<file path="src/rtl/mips_ctrl_pkg.sv">
// Shared constants for the multicycle MIPS controller: state encodings,
// opcode/funct values, ALU operation classes and ALU control codes.
package mips_ctrl_pkg;

    localparam int OPW = 6;
    localparam int STW = 4;

    localparam logic [STW-1:0] S_FETCH   = 4'd0;
    localparam logic [STW-1:0] S_DECODE  = 4'd1;
    localparam logic [STW-1:0] S_MEMADR  = 4'd2;
    localparam logic [STW-1:0] S_MEMRD   = 4'd3;
    localparam logic [STW-1:0] S_MEMWB   = 4'd4;
    localparam logic [STW-1:0] S_MEMWR   = 4'd5;
    localparam logic [STW-1:0] S_RTYPEEX = 4'd6;
    localparam logic [STW-1:0] S_RTYPEWB = 4'd7;
    localparam logic [STW-1:0] S_BEQEX   = 4'd8;
    localparam logic [STW-1:0] S_ADDIEX  = 4'd9;
    localparam logic [STW-1:0] S_ADDIWB  = 4'd10;
    localparam logic [STW-1:0] S_JEX     = 4'd11;

    localparam logic [OPW-1:0] OP_LW    = 6'b100011;
    localparam logic [OPW-1:0] OP_SW    = 6'b101011;
    localparam logic [OPW-1:0] OP_RTYPE = 6'b000000;
    localparam logic [OPW-1:0] OP_BEQ   = 6'b000100;
    localparam logic [OPW-1:0] OP_ADDI  = 6'b001000;
    localparam logic [OPW-1:0] OP_J     = 6'b000010;

    localparam logic [OPW-1:0] F_ADD = 6'b100000;
    localparam logic [OPW-1:0] F_SUB = 6'b100010;
    localparam logic [OPW-1:0] F_AND = 6'b100100;
    localparam logic [OPW-1:0] F_OR  = 6'b100101;
    localparam logic [OPW-1:0] F_SLT = 6'b101010;

    // ALUOP_NONE is only used by unencoded states so the ALU control reads 000.
    typedef enum logic [1:0] {
        ALUOP_ADD   = 2'b00,
        ALUOP_SUB   = 2'b01,
        ALUOP_FUNCT = 2'b10,
        ALUOP_NONE  = 2'b11
    } aluop_e;

    localparam logic [2:0] ALU_AND = 3'b000;
    localparam logic [2:0] ALU_OR  = 3'b001;
    localparam logic [2:0] ALU_ADD = 3'b010;
    localparam logic [2:0] ALU_SUB = 3'b110;
    localparam logic [2:0] ALU_SLT = 3'b111;

endpackage

</file>
<file path="src/rtl/mips_multicycle_controller_if.sv">
// Controller <-> datapath bundle: instruction fields and flag in, enables and
// mux selects out. Level signals only, no handshake; state is a debug tap.
interface mips_multicycle_controller_if;
    import mips_ctrl_pkg::*;

    logic [OPW-1:0] op;
    logic [OPW-1:0] funct;
    logic           zero;
    logic           pcen;
    logic           memwrite;
    logic           irwrite;
    logic           regwrite;
    logic           alusrca;
    logic [1:0]     alusrcb;
    logic           iord;
    logic           memtoreg;
    logic           regdst;
    logic [1:0]     pcsrc;
    logic [2:0]     alucontrol;
    logic           illegal;
    logic [STW-1:0] state;

    modport master (
        input  op, funct, zero,
        output pcen, memwrite, irwrite, regwrite, alusrca, alusrcb, iord,
               memtoreg, regdst, pcsrc, alucontrol, illegal, state
    );

    modport slave (
        output op, funct, zero,
        input  pcen, memwrite, irwrite, regwrite, alusrca, alusrcb, iord,
               memtoreg, regdst, pcsrc, alucontrol, illegal, state
    );

endinterface

</file>
<file path="src/rtl/mips_aludec.sv">
// Combinational ALU decoder: maps the controller's ALU operation class and the
// R-type funct field to the 3-bit ALU control code.
module mips_aludec
    import mips_ctrl_pkg::*;
(
    input  aluop_e         aluop_i,
    input  logic [OPW-1:0] funct_i,
    output logic [2:0]     alucontrol_o
);

    always_comb begin
        alucontrol_o = ALU_ADD;
        case (aluop_i)
            ALUOP_ADD:  alucontrol_o = ALU_ADD;
            ALUOP_SUB:  alucontrol_o = ALU_SUB;
            ALUOP_NONE: alucontrol_o = ALU_AND;
            ALUOP_FUNCT: begin
                case (funct_i)
                    F_ADD:   alucontrol_o = ALU_ADD;
                    F_SUB:   alucontrol_o = ALU_SUB;
                    F_AND:   alucontrol_o = ALU_AND;
                    F_OR:    alucontrol_o = ALU_OR;
                    F_SLT:   alucontrol_o = ALU_SLT;
                    default: alucontrol_o = ALU_ADD;
                endcase
            end
            default:    alucontrol_o = ALU_AND;
        endcase
    end

endmodule

</file>
<file path="src/rtl/mips_multicycle_controller.sv">
// Moore main-decoder FSM for the multicycle MIPS datapath; one state per clock,
// outputs depend only on state (plus op in DECODE for the illegal pulse).
module mips_multicycle_controller
    import mips_ctrl_pkg::*;
(
    input  logic clk,
    input  logic reset,
    mips_multicycle_controller_if.master ctrl
);

    logic [STW-1:0] state_q, state_d;
    logic           pcwrite, branch;
    aluop_e         aluop;
    logic           memwrite, irwrite, regwrite, alusrca, iord;
    logic           memtoreg, regdst, illegal;
    logic [1:0]     alusrcb, pcsrc;
    logic [2:0]     alucontrol;

    always_ff @(posedge clk or posedge reset) begin
        if (reset) state_q <= S_FETCH;
        else       state_q <= state_d;
    end

    always_comb begin
        state_d  = S_FETCH;
        pcwrite  = 1'b0;
        branch   = 1'b0;
        aluop    = ALUOP_ADD;
        memwrite = 1'b0;
        irwrite  = 1'b0;
        regwrite = 1'b0;
        alusrca  = 1'b0;
        alusrcb  = 2'b00;
        iord     = 1'b0;
        memtoreg = 1'b0;
        regdst   = 1'b0;
        pcsrc    = 2'b00;
        illegal  = 1'b0;
        case (state_q)
            S_FETCH: begin
                irwrite = 1'b1;
                alusrcb = 2'b01;
                pcwrite = 1'b1;
                state_d = S_DECODE;
            end
            S_DECODE: begin
                // Branch target is computed here so BEQEX can use ALUOut.
                alusrcb = 2'b11;
                case (ctrl.op)
                    OP_LW, OP_SW: state_d = S_MEMADR;
                    OP_RTYPE:     state_d = S_RTYPEEX;
                    OP_BEQ:       state_d = S_BEQEX;
                    OP_ADDI:      state_d = S_ADDIEX;
                    OP_J:         state_d = S_JEX;
                    default:      illegal = 1'b1;
                endcase
            end
            S_MEMADR: begin
                alusrca = 1'b1;
                alusrcb = 2'b10;
                state_d = (ctrl.op == OP_SW) ? S_MEMWR : S_MEMRD;
            end
            S_MEMRD: begin
                iord    = 1'b1;
                state_d = S_MEMWB;
            end
            S_MEMWB: begin
                memtoreg = 1'b1;
                regwrite = 1'b1;
            end
            S_MEMWR: begin
                iord     = 1'b1;
                memwrite = 1'b1;
            end
            S_RTYPEEX: begin
                alusrca = 1'b1;
                aluop   = ALUOP_FUNCT;
                state_d = S_RTYPEWB;
            end
            S_RTYPEWB: begin
                regdst   = 1'b1;
                regwrite = 1'b1;
            end
            S_BEQEX: begin
                alusrca = 1'b1;
                aluop   = ALUOP_SUB;
                branch  = 1'b1;
                pcsrc   = 2'b01;
            end
            S_ADDIEX: begin
                alusrca = 1'b1;
                alusrcb = 2'b10;
                state_d = S_ADDIWB;
            end
            S_ADDIWB: regwrite = 1'b1;
            S_JEX: begin
                pcsrc   = 2'b10;
                pcwrite = 1'b1;
            end
            default: aluop = ALUOP_NONE;
        endcase
    end

    mips_aludec u_aludec (
        .aluop_i      (aluop),
        .funct_i      (ctrl.funct),
        .alucontrol_o (alucontrol)
    );

    assign ctrl.pcen       = pcwrite | (branch & ctrl.zero);
    assign ctrl.memwrite   = memwrite;
    assign ctrl.irwrite    = irwrite;
    assign ctrl.regwrite   = regwrite;
    assign ctrl.alusrca    = alusrca;
    assign ctrl.alusrcb    = alusrcb;
    assign ctrl.iord       = iord;
    assign ctrl.memtoreg   = memtoreg;
    assign ctrl.regdst     = regdst;
    assign ctrl.pcsrc      = pcsrc;
    assign ctrl.alucontrol = alucontrol;
    assign ctrl.illegal    = illegal;
    assign ctrl.state      = state_q;

endmodule

</file>
<file path="src/flat_wrapper.sv">
// flat-port wrapper written by rule: the top's interface ports become plain ports
module mips_multicycle_controller_flat import mips_ctrl_pkg::*;
  (clk, reset, ctrl_op, ctrl_funct, ctrl_zero, ctrl_pcen, ctrl_memwrite, ctrl_irwrite, ctrl_regwrite, ctrl_alusrca, ctrl_alusrcb, ctrl_iord, ctrl_memtoreg, ctrl_regdst, ctrl_pcsrc, ctrl_alucontrol, ctrl_illegal, ctrl_state);
  mips_multicycle_controller_if ctrl_i ();
  input  logic clk;
  input  logic reset;
  input wire logic [$bits(ctrl_i.op)-1:0] ctrl_op;
  input wire logic [$bits(ctrl_i.funct)-1:0] ctrl_funct;
  input wire logic [$bits(ctrl_i.zero)-1:0] ctrl_zero;
  output wire logic [$bits(ctrl_i.pcen)-1:0] ctrl_pcen;
  output wire logic [$bits(ctrl_i.memwrite)-1:0] ctrl_memwrite;
  output wire logic [$bits(ctrl_i.irwrite)-1:0] ctrl_irwrite;
  output wire logic [$bits(ctrl_i.regwrite)-1:0] ctrl_regwrite;
  output wire logic [$bits(ctrl_i.alusrca)-1:0] ctrl_alusrca;
  output wire logic [$bits(ctrl_i.alusrcb)-1:0] ctrl_alusrcb;
  output wire logic [$bits(ctrl_i.iord)-1:0] ctrl_iord;
  output wire logic [$bits(ctrl_i.memtoreg)-1:0] ctrl_memtoreg;
  output wire logic [$bits(ctrl_i.regdst)-1:0] ctrl_regdst;
  output wire logic [$bits(ctrl_i.pcsrc)-1:0] ctrl_pcsrc;
  output wire logic [$bits(ctrl_i.alucontrol)-1:0] ctrl_alucontrol;
  output wire logic [$bits(ctrl_i.illegal)-1:0] ctrl_illegal;
  output wire logic [$bits(ctrl_i.state)-1:0] ctrl_state;
  assign ctrl_i.op = ctrl_op;
  assign ctrl_i.funct = ctrl_funct;
  assign ctrl_i.zero = ctrl_zero;
  assign ctrl_pcen = ctrl_i.pcen;
  assign ctrl_memwrite = ctrl_i.memwrite;
  assign ctrl_irwrite = ctrl_i.irwrite;
  assign ctrl_regwrite = ctrl_i.regwrite;
  assign ctrl_alusrca = ctrl_i.alusrca;
  assign ctrl_alusrcb = ctrl_i.alusrcb;
  assign ctrl_iord = ctrl_i.iord;
  assign ctrl_memtoreg = ctrl_i.memtoreg;
  assign ctrl_regdst = ctrl_i.regdst;
  assign ctrl_pcsrc = ctrl_i.pcsrc;
  assign ctrl_alucontrol = ctrl_i.alucontrol;
  assign ctrl_illegal = ctrl_i.illegal;
  assign ctrl_state = ctrl_i.state;
  mips_multicycle_controller u_core (.clk(clk), .reset(reset), .ctrl(ctrl_i));
endmodule
</file>
<file path="config.mk">
export PLATFORM = asap7
export DESIGN_NAME = mips_multicycle_controller_flat
export DESIGN_NICKNAME = d
export VERILOG_FILES = /design/src/rtl/mips_ctrl_pkg.sv /design/src/rtl/mips_multicycle_controller_if.sv /design/src/rtl/mips_aludec.sv /design/src/rtl/mips_multicycle_controller.sv /design/src/flat_wrapper.sv
export SDC_FILE = /design/constraint.sdc
export NUM_CORES = 1
export LEC_CHECK = 0
export ABC_AREA = 1
export BUFFER_PORTS_ARGS = -buffer_cell BUFx2_ASAP7_75t_R
export CAP_MARGIN = 20
export CORE_MARGIN = 3
export CORE_UTILIZATION = 49
export CORNER = BC
export DETAILED_ROUTE_END_ITERATION = 12
export GPL_ROUTABILITY_DRIVEN = 1
export PLACE_DENSITY = 0.85
export SLEW_MARGIN = 20
export SYNTH_ARGS = -nofsm -noshare
export SYNTH_HDL_FRONTEND = slang
export SYNTH_SLANG_ARGS = --single-unit
</file>
<file path="constraint.sdc">
# times in ps, capacitances in fF
create_clock -name clk -period 210 [get_ports clk]
set_input_delay 31.5 -clock clk [delete_from_list [all_inputs] [get_ports clk]]
set_output_delay 31.5 -clock clk [all_outputs]
set_load 2 [all_outputs]
</file>
Yosys cells after proc, flatten, opt, wreduce, memory -nomap -nowiden
Cells that the tools add are included.
- input port bits: 15
- output and inout port bits: 20
- word-level logic and storage cells: 56
- bits in registers: 4
- bitwise gates (word level): 2
- reduce and logical (&&, ||, !) cells: 11
- mux-type cells: 19
- equal/unequal tests: 23
- operators by type and width (operator ; count):
    $eq 6x6->1 const B ; 6
    $pmux 3 s4 ; 2
    $pmux 4 s6 ; 1
    $pmux 4 s5 ; 1
    $eq 4x3->1 const B ; 4
    $eq 4x4->1 const B ; 4
    $pmux 2 s3 ; 2
    $mux 1 ; 11
    $reduce_or 10->1 ; 1
    $eq 4x2->1 const B ; 2
    $reduce_or 2->1 ; 4
    $eq 6x2->1 const B ; 1
    $eq 6x3->1 const B ; 1
    $eq 6x4->1 const B ; 1
    $logic_not 6->1 ; 1
    $reduce_or 6->1 ; 1
    $eq 2x2->1 const B ; 2
    $eq 4x1->1 const B ; 1
    $logic_not 4->1 ; 1
    $pmux 2 s2 ; 1
    $reduce_or 4->1 ; 1
    $mux 3 ; 1
    $reduce_or 3->1 ; 1
    $eq 2x1->1 const B ; 1
    3 further kinds ; 3

Logic depth before layout (Yosys ltp)
Gate-level depths: netlist (run 1).
- word-level depth: 5
- gate-level depth with buffers: 7
- gate-level depth less buffers: 6

Cells and area by module
A second synthesis (run 1) with hierarchy kept.
- cells, all modules: 116
- area, all modules: 12.116 um^2
- by module, submodules not included (module ; times used ; seq. area each (um^2) ; cells an instance ; area an instance (um^2)):
    mips_multicycle_controller ; 1 ; 1.516 ; 94 ; 9.944
    mips_aludec ; 1 ; 0.000 ; 22 ; 2.172

Worst setup path after synthesis (run 1)
OpenSTA, ideal clock, no wires.
- path kind: reg-to-output
- start: reg u_core.state_q[2] (netlist: u_core.ctrl.state[2])
- end: out ctrl_pcen
- setup slack: 42.9 ps
- data required time: 178.5 ps
- arrival time: 135.6 ps
- path buffers: 1
- cell stages (with the launch flop): 6
- cells stage by stage: DFFASRHQNx1 -> AND2x4 -> AND3x1 -> BUFx6f -> NOR2x1 -> OAI21x1
- longest elaborated chain between the ends: 4
- elaborated cells between the ends (all ways): 8
- those cells by class: eq/ne (2); mux (2); bitwise (2); reduce/logical (2)
- ends and longest elaborated chain (item ; line ; RTL):
    start: declaration ; mips_multicycle_controller.sv:11 ; logic [STW-1:0] state_q, state_d;
    start signal: assignment ; mips_multicycle_controller.sv:21 ; else state_q <= state_d;
    $eq 4x4->1 or $logic_not 4->1 (tied branches) ; mips_multicycle_controller.sv:39 ; case (state_q)
    $reduce_or 2->1 (no source line) or $mux 1 (tied branches) ; - ;
    $mux 1 or $and 1x1->1 (tied branches) ; mips_multicycle_controller.sv:39, mips_multicycle_controller.sv:110 ;
    $or 1x1->1 * ; mips_multicycle_controller.sv:110 ; assign ctrl.pcen = pcwrite | (branch & ctrl.zero);
    end: declaration ; flat_wrapper.sv:10 ; output wire logic [$bits(ctrl_i.pcen)-1:0] ctrl_pcen;
Mark *: on every way between the ends. The rest lies on a longest branch, timed or not.

Worst setup path after layout (run 1)
- start: reg u_core.state_q[1] (netlist: u_core.ctrl.state[1])
- end: out ctrl_pcen
Same word-level chain as after synthesis.

==> metrics.log, run 1 <==
[metrics] run status: finished, final reports clean
[metrics] number of search-and-repair iterations in the first detailed-routing pass: 2
[metrics] number of sinks driven by the clock tree: 4
[metrics] clock transition time at the flip-flop clock pins of the worst setup and hold paths: a little over 7 ps
[metrics] total die area: approximately 110 um2
[metrics] largest clock skew in the final design: ~1.1 ps
[metrics] post-synth design cell area: 10.7 um2
[metrics] area growth from synthesis to layout: 36.3%
[metrics] actual slew at the worst max-slew pin: 50.3 ps
[metrics] # hold bufs at CTS: 0
[metrics] row count: 16
[metrics] Bufs on Longest Clock Path: 2
[metrics] final number of setup-violating endpoints: 0
[metrics] total core area: about 20 um2
[metrics] remaining global-route overflow: 0
[metrics] required time at the worst-slack endpoint: about 180 ps
[metrics] Fin. Hold Viols: 0
[metrics] syn avg cell area: around 0.11 um2
[metrics] total routed wire length on the M2 layer: between 70 and 80 um
[metrics] layout cell share with drive strength beyond 1: 0.481
[metrics] crit share post-route: 0.979
[metrics] number of vias per cell: between 5 and 6
[metrics] r2r worst-path depth: 4
[metrics] Final HPWL DP: roughly 270 um
[metrics] nature of the critical path startpoint: flop
[metrics] initial drt markers: 5
[metrics] starting utilization of the core area: 0.538
[metrics] I/O pin cnt: 35
[metrics] antenna cell count: 0
[metrics] portion of the post-synthesis area used by sequential elements: 0.142
[metrics] Hold Path Class: in2async
[metrics] M3 WL: 133 um
[metrics] Power Dens Cells: 27900 nW/um2
[metrics] distinct cell type count of the synthesized netlist: 24
[metrics] summed negative setup slack over all endpoints: 0 ps
[metrics] Tot GR Track Use: 0.0310
[metrics] clock latency on the worst-skew pair: 25 ps
[metrics] number of nets in the layout: roughly 150
[metrics] post-layout min period: roughly 210 ps
[metrics] drt drc: 0
[metrics] Synth area leader: DFFASRHQNx1_ASAP7_75t_R
[metrics] setup slack on the worst flop-to-flop path: 62 ps
[metrics] stage delay of the slowest cell on the critical path: 59 ps
[metrics] Crit path arrival time: 174 ps
[metrics] Chip Height: ~11 um
[metrics] RSZ-0062 raised after global routing: no
[metrics] headroom to the max-slew limit: 0.843
[metrics] endpoint class of the critical path: output pin
[metrics] Placer Congestion: ~0.47
[metrics] Routed M4 length: 39 um
[metrics] H-tree level count: 1
[metrics] maximum clock frequency: 4860 MHz
[metrics] Final Slew Violations: 0
[metrics] clock tree from TritonCTS: built
[metrics] critical-path cell with the highest stage delay: DFFASRHQNx1_ASAP7_75t_R
[metrics] fraction of post-synthesis cell area in the top cell type by area: 0.142
[metrics] number of vias after detailed routing: between 800 and 900
[metrics] flip-flop count of the largest register after layout: 4
[metrics] dominant cells by area after synthesis: DFFASRHQNx1_ASAP7_75t_R, NAND2x1_ASAP7_75t_R, NOR2x1_ASAP7_75t_R
[metrics] crit-path cells: BUFx3 > AND3x1 > NOR2x1 > OAI21x1 > BUFx2
[metrics] Yosys Warn Count: 1
[metrics] Clock Tree Root: BUFx2_ASAP7_75t_R
[metrics] post-route antenna net violation count: 0
[metrics] routed wire length: 284 um
[metrics] post-layout utilization of the core: 0.734
[metrics] max layer used: M5
[metrics] Setup Crit Path Kind: reg2out
[metrics] Peak supply drop: 0.00814 V
[metrics] static leakage: 9.72 nW
[metrics] x dimension of the die: ~11 um
[metrics] number of flip-flops and latches in the synthesized netlist: 4
[metrics] instance count of the mapped netlist: 93
[metrics] maximum fanout along the worst path: 4
[metrics] post-cts sizing count: 0
[metrics] startpoint of the lowest-slack register-to-register path: u_core.ctrl.state[1]$_DFF_PP0_
[metrics] Final Total Pwr: 406 uW
[metrics] pin count of the biggest net entering global routing: 7
[metrics] number of I/O port buffers: 34
[metrics] via count of the first global-routing pass: 932
[metrics] Routed WL per cell: 1.70 um
[metrics] total clock buffers created by CTS: 3
[metrics] wire length of the first global-routing pass: approximately 440 um
[metrics] Maximum Capacitance Violations: 0
[metrics] r2r endpoint: u_core.ctrl.state[0]$_DFF_PP0_
logic make-up after synthesis:
kind of cell,count (synthesis),share of synthesized area
AO/OA/AOI/OAI,12,0.131
buffers and inverters,19,0.133
flip-flops,4,0.142
other,1,0.00410
AND/OR/NAND/NOR,57,0.590
worst max-delay path, delay by kind of cell, from the launching register on:
family | cells | cell delay (ps)
AOI/OAI and AO/OA | 1 | 7
buffers and inverters | 2 | 39
DFF | 1 | 59
and+or+nand+nor | 2 | 42
power by group:
| group | switching, mW | total, mW | internal (mW) |
|---|---|---|---|
| Combinational | 0.186 | 0.330 | 0.144 |
| Clock | 0.0110 | 0.0297 | 0.0188 |
| Sequential | 0.00966 | 0.0459 | 0.0362 |
| Total | 0.207 | 0.406 | 0.199 |
layer usage:
layer  vias up  track usage
M5           0       0.0216
M4          20       0.0196
M7           -            0
M1         367            -
M6           0            0
M3          46       0.0631
M2         442       0.0482
cell usage after synthesis:
library cell	n
INVx6_ASAP7_75t_R	1
INVx1_ASAP7_75t_R	11
AO21x1_ASAP7_75t_R	2
NAND2x2_ASAP7_75t_R	6
BUFx6f_ASAP7_75t_R	4
OR3x1_ASAP7_75t_R	1
AND2x2_ASAP7_75t_R	4
NAND2x1_ASAP7_75t_R	14
AO221x1_ASAP7_75t_R	1
NOR2x2_ASAP7_75t_R	5
INVx3_ASAP7_75t_R	1
OAI22x1_ASAP7_75t_R	1
OAI21x1_ASAP7_75t_R	5
AND3x1_ASAP7_75t_R	5
NAND3x1_ASAP7_75t_R	4
DFFASRHQNx1_ASAP7_75t_R	4
NOR2x1_ASAP7_75t_R	13
AND3x4_ASAP7_75t_R	1
INVx5_ASAP7_75t_R	1
INVx2_ASAP7_75t_R	1
NOR3x1_ASAP7_75t_R	2
AOI21x1_ASAP7_75t_R	3
TIEHIx1_ASAP7_75t_R	1
AND2x4_ASAP7_75t_R	2
layout by cell type (no fill, tap or decap), types with 4 or more instances in the layout:
| cell | instances |
|---|---|
| AND2x2_ASAP7_75t_R | 4 |
| AND3x1_ASAP7_75t_R | 5 |
| BUFx2_ASAP7_75t_R | 37 |
| DFFASRHQNx1_ASAP7_75t_R | 4 |
| INVx1_ASAP7_75t_R | 11 |
| NAND2x1_ASAP7_75t_R | 14 |
| NAND2x2_ASAP7_75t_R | 6 |
| NAND3x1_ASAP7_75t_R | 4 |
| NOR2x1_ASAP7_75t_R | 13 |
| NOR2x2_ASAP7_75t_R | 5 |
| OAI21x1_ASAP7_75t_R | 5 |
| TIEHIx1_ASAP7_75t_R | 4 |
repair_timing:
item                                    CTS  global route
endpoints found under the setup margin    4             6
setup buffers                             3             1
pin swaps                                 0             1
final cells by class:
type / count / area [um2]
Sequential cell: 4 / 1.52
Multi-Input combinational cell: 69 / 7.70
Clock buffer: 3 / 0.219
Fill cell: 129 / 5.28
Tie cell: 4 / 0.175
Inverter: 15 / 0.831
Tap cell: 32 / 0.933
Timing Repair Buffer: 40 / 3.18
how the worst max path moves through the flow:
stage | start | endpoint | slack [ps] | depth (start not counted)
6_report | u_core.ctrl.state[1]$_DFF_PP0_ | ctrl_pcen | 4 | 5
5_1_grt | u_core.ctrl.state[1]$_DFF_PP0_ | ctrl_alusrca | 0.05 | 6
4_1_cts | u_core.ctrl.state[0]$_DFF_PP0_ | ctrl_alucontrol[0] | 1 | 5
3_5_place_dp | u_core.ctrl.state[1]$_DFF_PP0_ | ctrl_illegal | 23 | 6
3_3_place_gp | u_core.ctrl.state[3]$_DFF_PP0_ | ctrl_alucontrol[0] | 23 | 5
2_1_floorplan | u_core.ctrl.state[2]$_DFF_PP0_ | ctrl_pcen | 43 | 5
through the flow:
| step | cells | hold slack [ps] | setup slack, ps | cell area, um2 |
|---|---|---|---|---|
| after floorplan | 96 | 26.8 | 42.9 | 10.8 |
| after global placement | 160 | 41.0 | 23.4 | 13.8 |
| after detailed placement | 160 | 41.2 | 23.3 | 13.8 |
| after CTS | 166 | 9.68 | 1.48 | 14.4 |
| after global routing | 167 | 9.63 | 0.0534 | 14.6 |
| final | 167 | 8.73 | 4.38 | 14.6 |
Power figures use the tool's default switching activity.
==> run 2, diff against run 1 <==
--- a/config.mk
+++ b/config.mk
@@ -9,11 +9,12 @@
 export BUFFER_PORTS_ARGS = -buffer_cell BUFx2_ASAP7_75t_R
 export CAP_MARGIN = 20
 export CORE_MARGIN = 3
-export CORE_UTILIZATION = 49
+export CORE_UTILIZATION = 50
 export CORNER = BC
+export CTS_BUF_LIST = BUFx4_ASAP7_75t_R BUFx8_ASAP7_75t_R
 export DETAILED_ROUTE_END_ITERATION = 12
 export GPL_ROUTABILITY_DRIVEN = 1
-export PLACE_DENSITY = 0.85
+export PLACE_DENSITY = 0.86
 export SLEW_MARGIN = 20
 export SYNTH_ARGS = -nofsm -noshare
 export SYNTH_HDL_FRONTEND = slang
==> run 2 against run 1 <==
Combinational power is 18% higher. Hold slack got worse by 7.7 ps. Register-to-register slack about the same. Utilization increased by 5.9 points. Routed wire length rose by 8.1%. Worst setup slack got worse by 0.88 ps. Die area fell by 0.86%. Design area increased by 8.0%. Clock skew decreased by 0.13 ps. Maximum frequency decreased by 0.43%. Critical endpoint is now ctrl_alusrca. Largest power group unchanged. Highest routed layer unchanged.
==> metrics.log, run 2 (same netlist as run 1, synthesis figures left out) <==
[metrics] run status: finished, final reports clean
[metrics] routed wire length: 307 um (+8.1%)
[metrics] setup slack on the worst flop-to-flop path: 62 ps (about the same)
[metrics] largest clock skew in the final design: 0.939 ps (-0.129 ps)
[metrics] r2r worst-path depth: 7 (+3)
[metrics] layout cell share with drive strength beyond 1: 0.542 (+0.0608)
[metrics] antenna cell count: 0 (unchanged)
[metrics] pin count of the biggest net entering global routing: 6 (-1)
[metrics] headroom to the max-slew limit: 0.898 (+0.0554)
[metrics] r2r endpoint: u_core.ctrl.state[3]$_DFF_PP0_
[metrics] H-tree level count: 1 (unchanged)
[metrics] static leakage: 11.1 nW (+14%)
[metrics] Maximum Capacitance Violations: 0 (unchanged)
[metrics] Power Dens Cells: 30200 nW/um2 (+8.5%)
[metrics] RSZ-0062 raised after global routing: yes
[metrics] wire length of the first global-routing pass: 456 um (+2.7%)
[metrics] M3 WL: 149 um (+12%)
[metrics] startpoint of the lowest-slack register-to-register path: u_core.ctrl.state[1]$_DFF_PP0_
[metrics] crit share post-route: 0.983 (+0.00419)
[metrics] clock latency on the worst-skew pair: 33 ps (+8 ps)
[metrics] clock transition time at the flip-flop clock pins of the worst setup and hold paths: 8 ps (about the same)
[metrics] Crit path arrival time: 175 ps (about the same)
[metrics] post-layout min period: 206 ps (+0.879 ps)
[metrics] total die area: 113 um2 (-0.86%)
[metrics] number of I/O port buffers: 34 (unchanged)
[metrics] Setup Crit Path Kind: reg2out
[metrics] final non-filler cell total: 174 (+4.2%)
[metrics] row count: 16 (unchanged)
[metrics] nature of the critical path startpoint: flop
[metrics] Final Slew Violations: 0 (unchanged)
[metrics] commonest cells after routing, fill and taps aside: BUFx2_ASAP7_75t_R, NAND2x1_ASAP7_75t_R, NOR2x1_ASAP7_75t_R
[metrics] most common cell after layout, fill and taps aside: BUFx2_ASAP7_75t_R
[metrics] required time at the worst-slack endpoint: 179 ps (about the same)
[metrics] finished layout cell area: 15.7 um2 (+8.0%)
[metrics] Fin. Hold Viols: 0 (unchanged)
[metrics] initial drt markers: 7 (+2)
[metrics] total core area: 19.8 um2 (unchanged)
[metrics] Clock Tree Root: BUFx4_ASAP7_75t_R
[metrics] endpoint class of the critical path: output pin
[metrics] remaining global-route overflow: 0 (unchanged)
[metrics] Routed M4 length: 42 um (+7.7%)
[metrics] Routed WL per cell: 1.76 um (+3.7%)
[metrics] # hold bufs at CTS: 0 (unchanged)
[metrics] x dimension of the die: 10.6 um (-0.43%)
[metrics] maximum clock frequency: 4840 MHz (-0.43%)
[metrics] summed negative setup slack over all endpoints: 0 ps (unchanged)
[metrics] Peak supply drop: 0.0103 V (+27%)
[metrics] total clock buffers created by CTS: 3 (unchanged)
[metrics] total routed wire length on the M2 layer: 85 um (+7.6%)
[metrics] clock tree from TritonCTS: built
[metrics] maximum fanout along the worst path: 3 (-1)
[metrics] Hold Path Class: in2async
[metrics] final number of setup-violating endpoints: 0 (unchanged)
[metrics] Chip Height: 10.6 um (-0.43%)
[metrics] instance area at placement: 13.8 um2 (unchanged)
[metrics] Bufs on Longest Clock Path: 2 (unchanged)
[metrics] flip-flop count of the largest register after layout: 4 (unchanged)
[metrics] I/O pin cnt: 35 (unchanged)
[metrics] via count of the first global-routing pass: 936 (+0.43%)
[metrics] post-route setup slack: 3.51 ps (-0.879 ps)
[metrics] number of inserted filler cells in the final layout: 114 (-12%)
[metrics] number of vias after detailed routing: 926 (+5.8%)
[metrics] post-route antenna net violation count: 0 (unchanged)
[metrics] Tot GR Track Use: 0.0331 (+0.00213)
[metrics] drt drc: 0 (unchanged)
[metrics] Min Hold Slack: 1.07 ps (-7.66 ps)
[metrics] worst-case setup slack after placement: 20.0 ps (-3.30 ps)
[metrics] actual slew at the worst max-slew pin: 32.6 ps (-17.7 ps)
[metrics] number of sinks driven by the clock tree: 4 (unchanged)
[metrics] starting utilization of the core area: 0.538 (unchanged)
[metrics] count of placed standard cells including taps: 160 (unchanged)
[metrics] number of nets in the layout: 159 (+4.6%)
[metrics] Placer Congestion: 0.481 (+1.9%)
[metrics] number of search-and-repair iterations in the first detailed-routing pass: 4 (+2)
[metrics] area growth from synthesis to layout: 47.3%
[metrics] Final HPWL DP: 268 um (+0.22%)
[metrics] number of vias per cell: 5.32 (+1.6%)
## run 2: changes by cell type in the layout (fill, tap and decap cells not counted), sizes merged
cell / delta
BUF: +7
## run 2: repair_timing
| item | in CTS | in global routing |
|---|---|---|
| hold endpoints to repair | 0 | 0 |
| gates resized for setup | 1 | 7 |
| gates cloned | 0 | 0 |
| endpoints found under the setup margin | 8 | 4 |
| pin swaps | 0 | 6 |
| setup buffers | 7 | 4 |
## run 2: per-stage QoR
step                 util  power (mW)
floorplan               -       0.304
detailed placement  0.696       0.360
CTS                 0.755       0.440
global placement    0.696       0.357
finish              0.793       0.475
global route        0.793       0.494
## run 2: worst max-delay path, cell delays in order (launching register included)
cell and delay (ps):
DFFASRHQNx1_ASAP7_75t_R 45, BUFx6f_ASAP7_75t_R 18, INVx6_ASAP7_75t_R 6, NAND2x2_ASAP7_75t_R 13
NOR2x1_ASAP7_75t_R 18, OR3x1_ASAP7_75t_R 23, BUFx2_ASAP7_75t_R 16
## run 2: power breakdown
part           switching [mW]  total, mW  internal, mW  leakage, nW
registers             0.00602     0.0422        0.0361        0.423
clock network          0.0117     0.0455        0.0338        0.228
logic                   0.204      0.388         0.183         10.4
## run 2: layout make-up
cell class | count | area (um2) | share of cell area
clock buffer | 3 | 0.306 | 0.0195
inverter | 15 | 0.846 | 0.0538
multi-input combinational | 69 | 8.06 | 0.513
sequential | 4 | 1.52 | 0.0965
tap | 32 | 0.933 | 0.0594
tie | 4 | 0.175 | 0.0111
timing repair buffer | 47 | 3.88 | 0.247
## run 2: how the worst max path moves through the flow
| stage | start | slack [ps] | cells past startpoint | end |
|---|---|---|---|---|
| final | u_core.ctrl.state[1]$_DFF_PP0_ | 4 | 6 | ctrl_alusrca |
| after global routing | u_core.ctrl.state[1]$_DFF_PP0_ | -0.2 | 6 | ctrl_alusrca |
| after CTS | u_core.ctrl.state[1]$_DFF_PP0_ | 2 | 7 | ctrl_illegal |
| after detailed placement | u_core.ctrl.state[1]$_DFF_PP0_ | 20 | 6 | ctrl_illegal |
| after global placement | u_core.ctrl.state[1]$_DFF_PP0_ | 22 | 6 | ctrl_illegal |
| after floorplan | u_core.ctrl.state[2]$_DFF_PP0_ | 43 | 5 | ctrl_pcen |
## run 2: layer usage
metal,up-vias,global-route usage,share of wire
M5,0,0.0268,0.098
M1,380,-,-
M7,-,0,0
M2,471,0.0501,0.28
M6,0,0,0
M4,20,0.0208,0.14
M3,55,0.0658,0.49
==> run 3, diff against run 2 <==
--- a/config.mk
+++ b/config.mk
@@ -5,16 +5,16 @@
 export SDC_FILE = /design/constraint.sdc
 export NUM_CORES = 1
 export LEC_CHECK = 0
-export ABC_AREA = 1
+export ABC_AREA = 0
 export BUFFER_PORTS_ARGS = -buffer_cell BUFx2_ASAP7_75t_R
 export CAP_MARGIN = 20
 export CORE_MARGIN = 3
-export CORE_UTILIZATION = 50
+export CORE_UTILIZATION = 48
 export CORNER = BC
 export CTS_BUF_LIST = BUFx4_ASAP7_75t_R BUFx8_ASAP7_75t_R
 export DETAILED_ROUTE_END_ITERATION = 12
 export GPL_ROUTABILITY_DRIVEN = 1
-export PLACE_DENSITY = 0.86
+export PLACE_DENSITY = 0.87
 export SLEW_MARGIN = 20
 export SYNTH_ARGS = -nofsm -noshare
 export SYNTH_HDL_FRONTEND = slang
==> run 3 against run 2 <==
Sequential share of layout area up 2.3 points. Largest cell class unchanged. Critical path type unchanged. Global-route usage down 0.20 points. Highest routed layer unchanged. Maximum frequency grew 0.79%.
==> metrics.log, run 3 <==
[metrics] clock tree from TritonCTS: built
[metrics] number of I/O port buffers: 34 (unchanged)
[metrics] instance count of the mapped netlist: 78 (-16%)
[metrics] total clock buffers created by CTS: 3 (unchanged)
[metrics] Peak supply drop: 0.00887 V (-14%)
[metrics] starting utilization of the core area: 0.549 (+0.0103)
[metrics] H-tree level count: 1 (unchanged)
[metrics] switch share: 0.434 (-0.0331)
[metrics] fraction of post-synthesis cell area in the top cell type by area: 0.174 (+0.0315)
[metrics] Chip Height: 10.3 um (-3.3%)
[metrics] most common cell after layout, fill and taps aside: BUFx2_ASAP7_75t_R
[metrics] dominant cells by area after synthesis: DFFASRHQNx1_ASAP7_75t_R, AND3x1_ASAP7_75t_R, AND4x1_ASAP7_75t_R
[metrics] synth cell count leaders: AND3x1_ASAP7_75t_R, INVx1_ASAP7_75t_R, AND4x1_ASAP7_75t_R, AO21x1_ASAP7_75t_R
[metrics] wire length of the first global-routing pass: 425 um (-6.8%)
[metrics] x dimension of the die: 10.3 um (-3.3%)
[metrics] antenna cell count: 0 (unchanged)
[metrics] post-cts sizing count: 0 (-1)
[metrics] M3 WL: 123 um (-17%)
[metrics] initial drt markers: 4 (-3)
[metrics] r2r worst-path depth: 5 (-2)
[metrics] fraction of power consumed by the clock network: 0.125 (+0.029)
[metrics] number of sinks driven by the clock tree: 4 (unchanged)
[metrics] total die area: 105 um2 (-6.6%)
[metrics] fraction of power consumed by sequential logic: 0.128 (+0.039)
[metrics] endpoint class of the critical path: output pin
[metrics] Min Hold Slack: 0.759 ps (-0.309 ps)
[metrics] number of setup buffers added after CTS: 2 (-5)
[metrics] internal cell power: 204 uW (-19%)
[metrics] headroom to the max-slew limit: 0.876 (-0.0218)
[metrics] number of search-and-repair iterations in the first detailed-routing pass: 3 (-1)
[metrics] total core area: 15.9 um2 (-20%)
[metrics] maximum fanout along the worst path: 8 (+5)
[metrics] via count of the first global-routing pass: 859 (-8.2%)
[metrics] Routed M4 length: 39 um (-7.1%)
[metrics] Routed WL per cell: 1.87 um (+5.8%)
[metrics] clock transition time at the flip-flop clock pins of the worst setup and hold paths: 8 ps (about the same)
[metrics] remaining global-route overflow: 0 (unchanged)
[metrics] setup slack on the worst flop-to-flop path: 50 ps (-12 ps)
[metrics] pin count of the biggest net entering global routing: 13 (+7)
[metrics] commonest cells after routing, fill and taps aside: BUFx2_ASAP7_75t_R, AND3x1_ASAP7_75t_R, INVx1_ASAP7_75t_R, BUFx3_ASAP7_75t_R
[metrics] Yosys Warn Count: 1 (unchanged)
[metrics] most used standard cell by instance count after synthesis: AND3x1_ASAP7_75t_R
[metrics] post-synth design cell area: 8.73 um2 (-18%)
[metrics] max layer used: M5
[metrics] post-route antenna net violation count: 0 (unchanged)
[metrics] # hold bufs at CTS: 0 (unchanged)
[metrics] row count: 14 (-2)
[metrics] layout cell share with drive strength beyond 1: 0.549 (+0.00693)
[metrics] nature of the critical path startpoint: flop
[metrics] Net Switching: 157 uW (-29%)
[metrics] RSZ-0062 raised after global routing: no
[metrics] FF+latch area: 1.52 um2 (unchanged)
[metrics] maximum clock frequency: 4880 MHz (+0.79%)
[metrics] Final Slew Violations: 0 (unchanged)
[metrics] Setup Crit Path Kind: reg2out
[metrics] actual slew at the worst max-slew pin: 39.6 ps (+6.97 ps)
[metrics] Clock Tree Root: BUFx4_ASAP7_75t_R
[metrics] end point of the critical path: ctrl_illegal
[metrics] Placer Congestion: 0.509 (+5.7%)
[metrics] Comb power frac: 0.747 (-0.069)
[metrics] summed negative setup slack over all endpoints: 0 ps (unchanged)
[metrics] post-layout utilization of the core: 0.798 (+0.00497)
[metrics] multi-input gate area in the final layout: 6.12 um2 (-24%)
[metrics] largest clock skew in the final design: 0.663 ps (-0.276 ps)
[metrics] r2r endpoint: u_core.ctrl.state[2]$_DFF_PP0_
[metrics] static leakage: 8.02 nW (-28%)
[metrics] number of vias after detailed routing: 876 (-5.4%)
[metrics] syn avg cell area: 0.112 um2 (-2.4%)
[metrics] Crit path arrival time: 173 ps (-2 ps)
[metrics] Tot GR Track Use: 0.0311 (-0.00198)
[metrics] clock latency on the worst-skew pair: 33 ps (about the same)
[metrics] number of inserted filler cells in the final layout: 95 (-17%)
[metrics] portion of the post-synthesis area used by sequential elements: 0.174 (+0.0315)
[metrics] Power Dens Cells: 28400 nW/um2 (-6.0%)
[metrics] distinct cell type count of the synthesized netlist: 30 (+25%)
[metrics] total routed wire length on the M2 layer: 85 um (unchanged)
[metrics] required time at the worst-slack endpoint: 179 ps (about the same)
[metrics] number of vias per cell: 5.84 (+9.7%)
[metrics] Synth area leader: DFFASRHQNx1_ASAP7_75t_R
[metrics] Bufs on Longest Clock Path: 2 (unchanged)
[metrics] routed wire length: 280 um (-8.8%)
[metrics] number of nets in the layout: 139 (-13%)
[metrics] final number of setup-violating endpoints: 0 (unchanged)
[metrics] fraction of registers with async set/reset: 1.00 (unchanged)
[metrics] startpoint of the lowest-slack register-to-register path: u_core.ctrl.state[0]$_DFF_PP0_
[metrics] number of flip-flops and latches in the synthesized netlist: 4 (unchanged)
[metrics] post-layout min period: 205 ps (-1.62 ps)
[metrics] crit path launch: u_core.ctrl.state[2]$_DFF_PP0_
[metrics] area growth from synthesis to layout: 45.4%
[metrics] Main synth FF type: DFFASRHQNx1_ASAP7_75t_R
[metrics] Fin. Hold Viols: 0 (unchanged)
[metrics] run status: finished, final reports clean
[metrics] Hold Path Class: in2async
[metrics] crit share post-route: 0.976 (-0.00772)
[metrics] drt drc: 0 (unchanged)
[metrics] Maximum Capacitance Violations: 0 (unchanged)
[metrics] I/O pin cnt: 35 (unchanged)
[metrics] flip-flop count of the largest register after layout: 4 (unchanged)
[metrics] Final HPWL DP: 251 um (-6.5%)
-- run 3: worst min path at each step --
stage	start	end	slack [ps]	cells after the start
3_5_place_dp	reset	u_core.ctrl.state[3]$_DFF_PP0_	41	2
6_report	reset	u_core.ctrl.state[2]$_DFF_PP0_	0.8	2
2_1_floorplan	reset	u_core.ctrl.state[0]$_DFF_PP0_	27	1
4_1_cts	reset	u_core.ctrl.state[2]$_DFF_PP0_	0.7	2
5_1_grt	reset	u_core.ctrl.state[2]$_DFF_PP0_	1	2
3_3_place_gp	reset	u_core.ctrl.state[3]$_DFF_PP0_	41	2
-- run 3: layer usage --
| layer | track usage | vias up |
|---|---|---|
| M7 | 0 | - |
| M6 | 0 | 0 |
| M5 | 0.0246 | 0 |
| M4 | 0.0233 | 19 |
| M3 | 0.0581 | 54 |
| M2 | 0.0485 | 436 |
| M1 | - | 367 |
-- run 3: area by class of cell --
cell class / count / area share
Clock buffer: 3 / 0.0241
Tie cell: 4 / 0.0138
Multi-Input combinational cell: 57 / 0.482
Tap cell: 28 / 0.0643
Timing Repair Buffer: 42 / 0.250
Sequential cell: 4 / 0.119
Inverter: 12 / 0.0459
-- run 3: power by group through the flow --
| stage | clock (mW) | combinational, mW | sequential, mW |
|---|---|---|---|
| finish | 0.0451 | 0.270 | 0.0461 |
| detailed placement | 0 | 0.254 | 0.0511 |
| CTS | 0.0454 | 0.269 | 0.0469 |
| global placement | 0 | 0.252 | 0.0507 |
| floorplan | 0 | 0.187 | 0.0486 |
| global route | 0.0469 | 0.283 | 0.0467 |
-- run 3: cells by family (layout without fill, tap and decap cells) --
logic type | after synthesis | after routing | synth area share
xor+xnor | 3 | 3 | 0.0551
flops | 4 | 4 | 0.174
other cells | 1 | 4 | 0.00501
compound gates | 18 | 18 | 0.237
buf+inv | 16 | 57 | 0.120
simple gates | 36 | 36 | 0.409
-- run 3: per-stage QoR --
step                area [um2]  setup slack, ps  cells  power [mW]
floorplan                 8.86             49.0     81       0.236
global placement          12.0             37.2    143       0.303
detailed placement        12.0             35.7    143       0.305
CTS                       12.5             1.76    148       0.361
global route              12.7             3.10    150       0.377
finish                    12.7             5.13    150       0.361
-- run 3: worst max-delay path, cell delays in order (launching register included) --
cell and delay (ps):
DFFASRHQNx1_ASAP7_75t_R 51, BUFx3_ASAP7_75t_R 26, AND4x1_ASAP7_75t_R 19, OA211x2_ASAP7_75t_R 28, BUFx2_ASAP7_75t_R 16
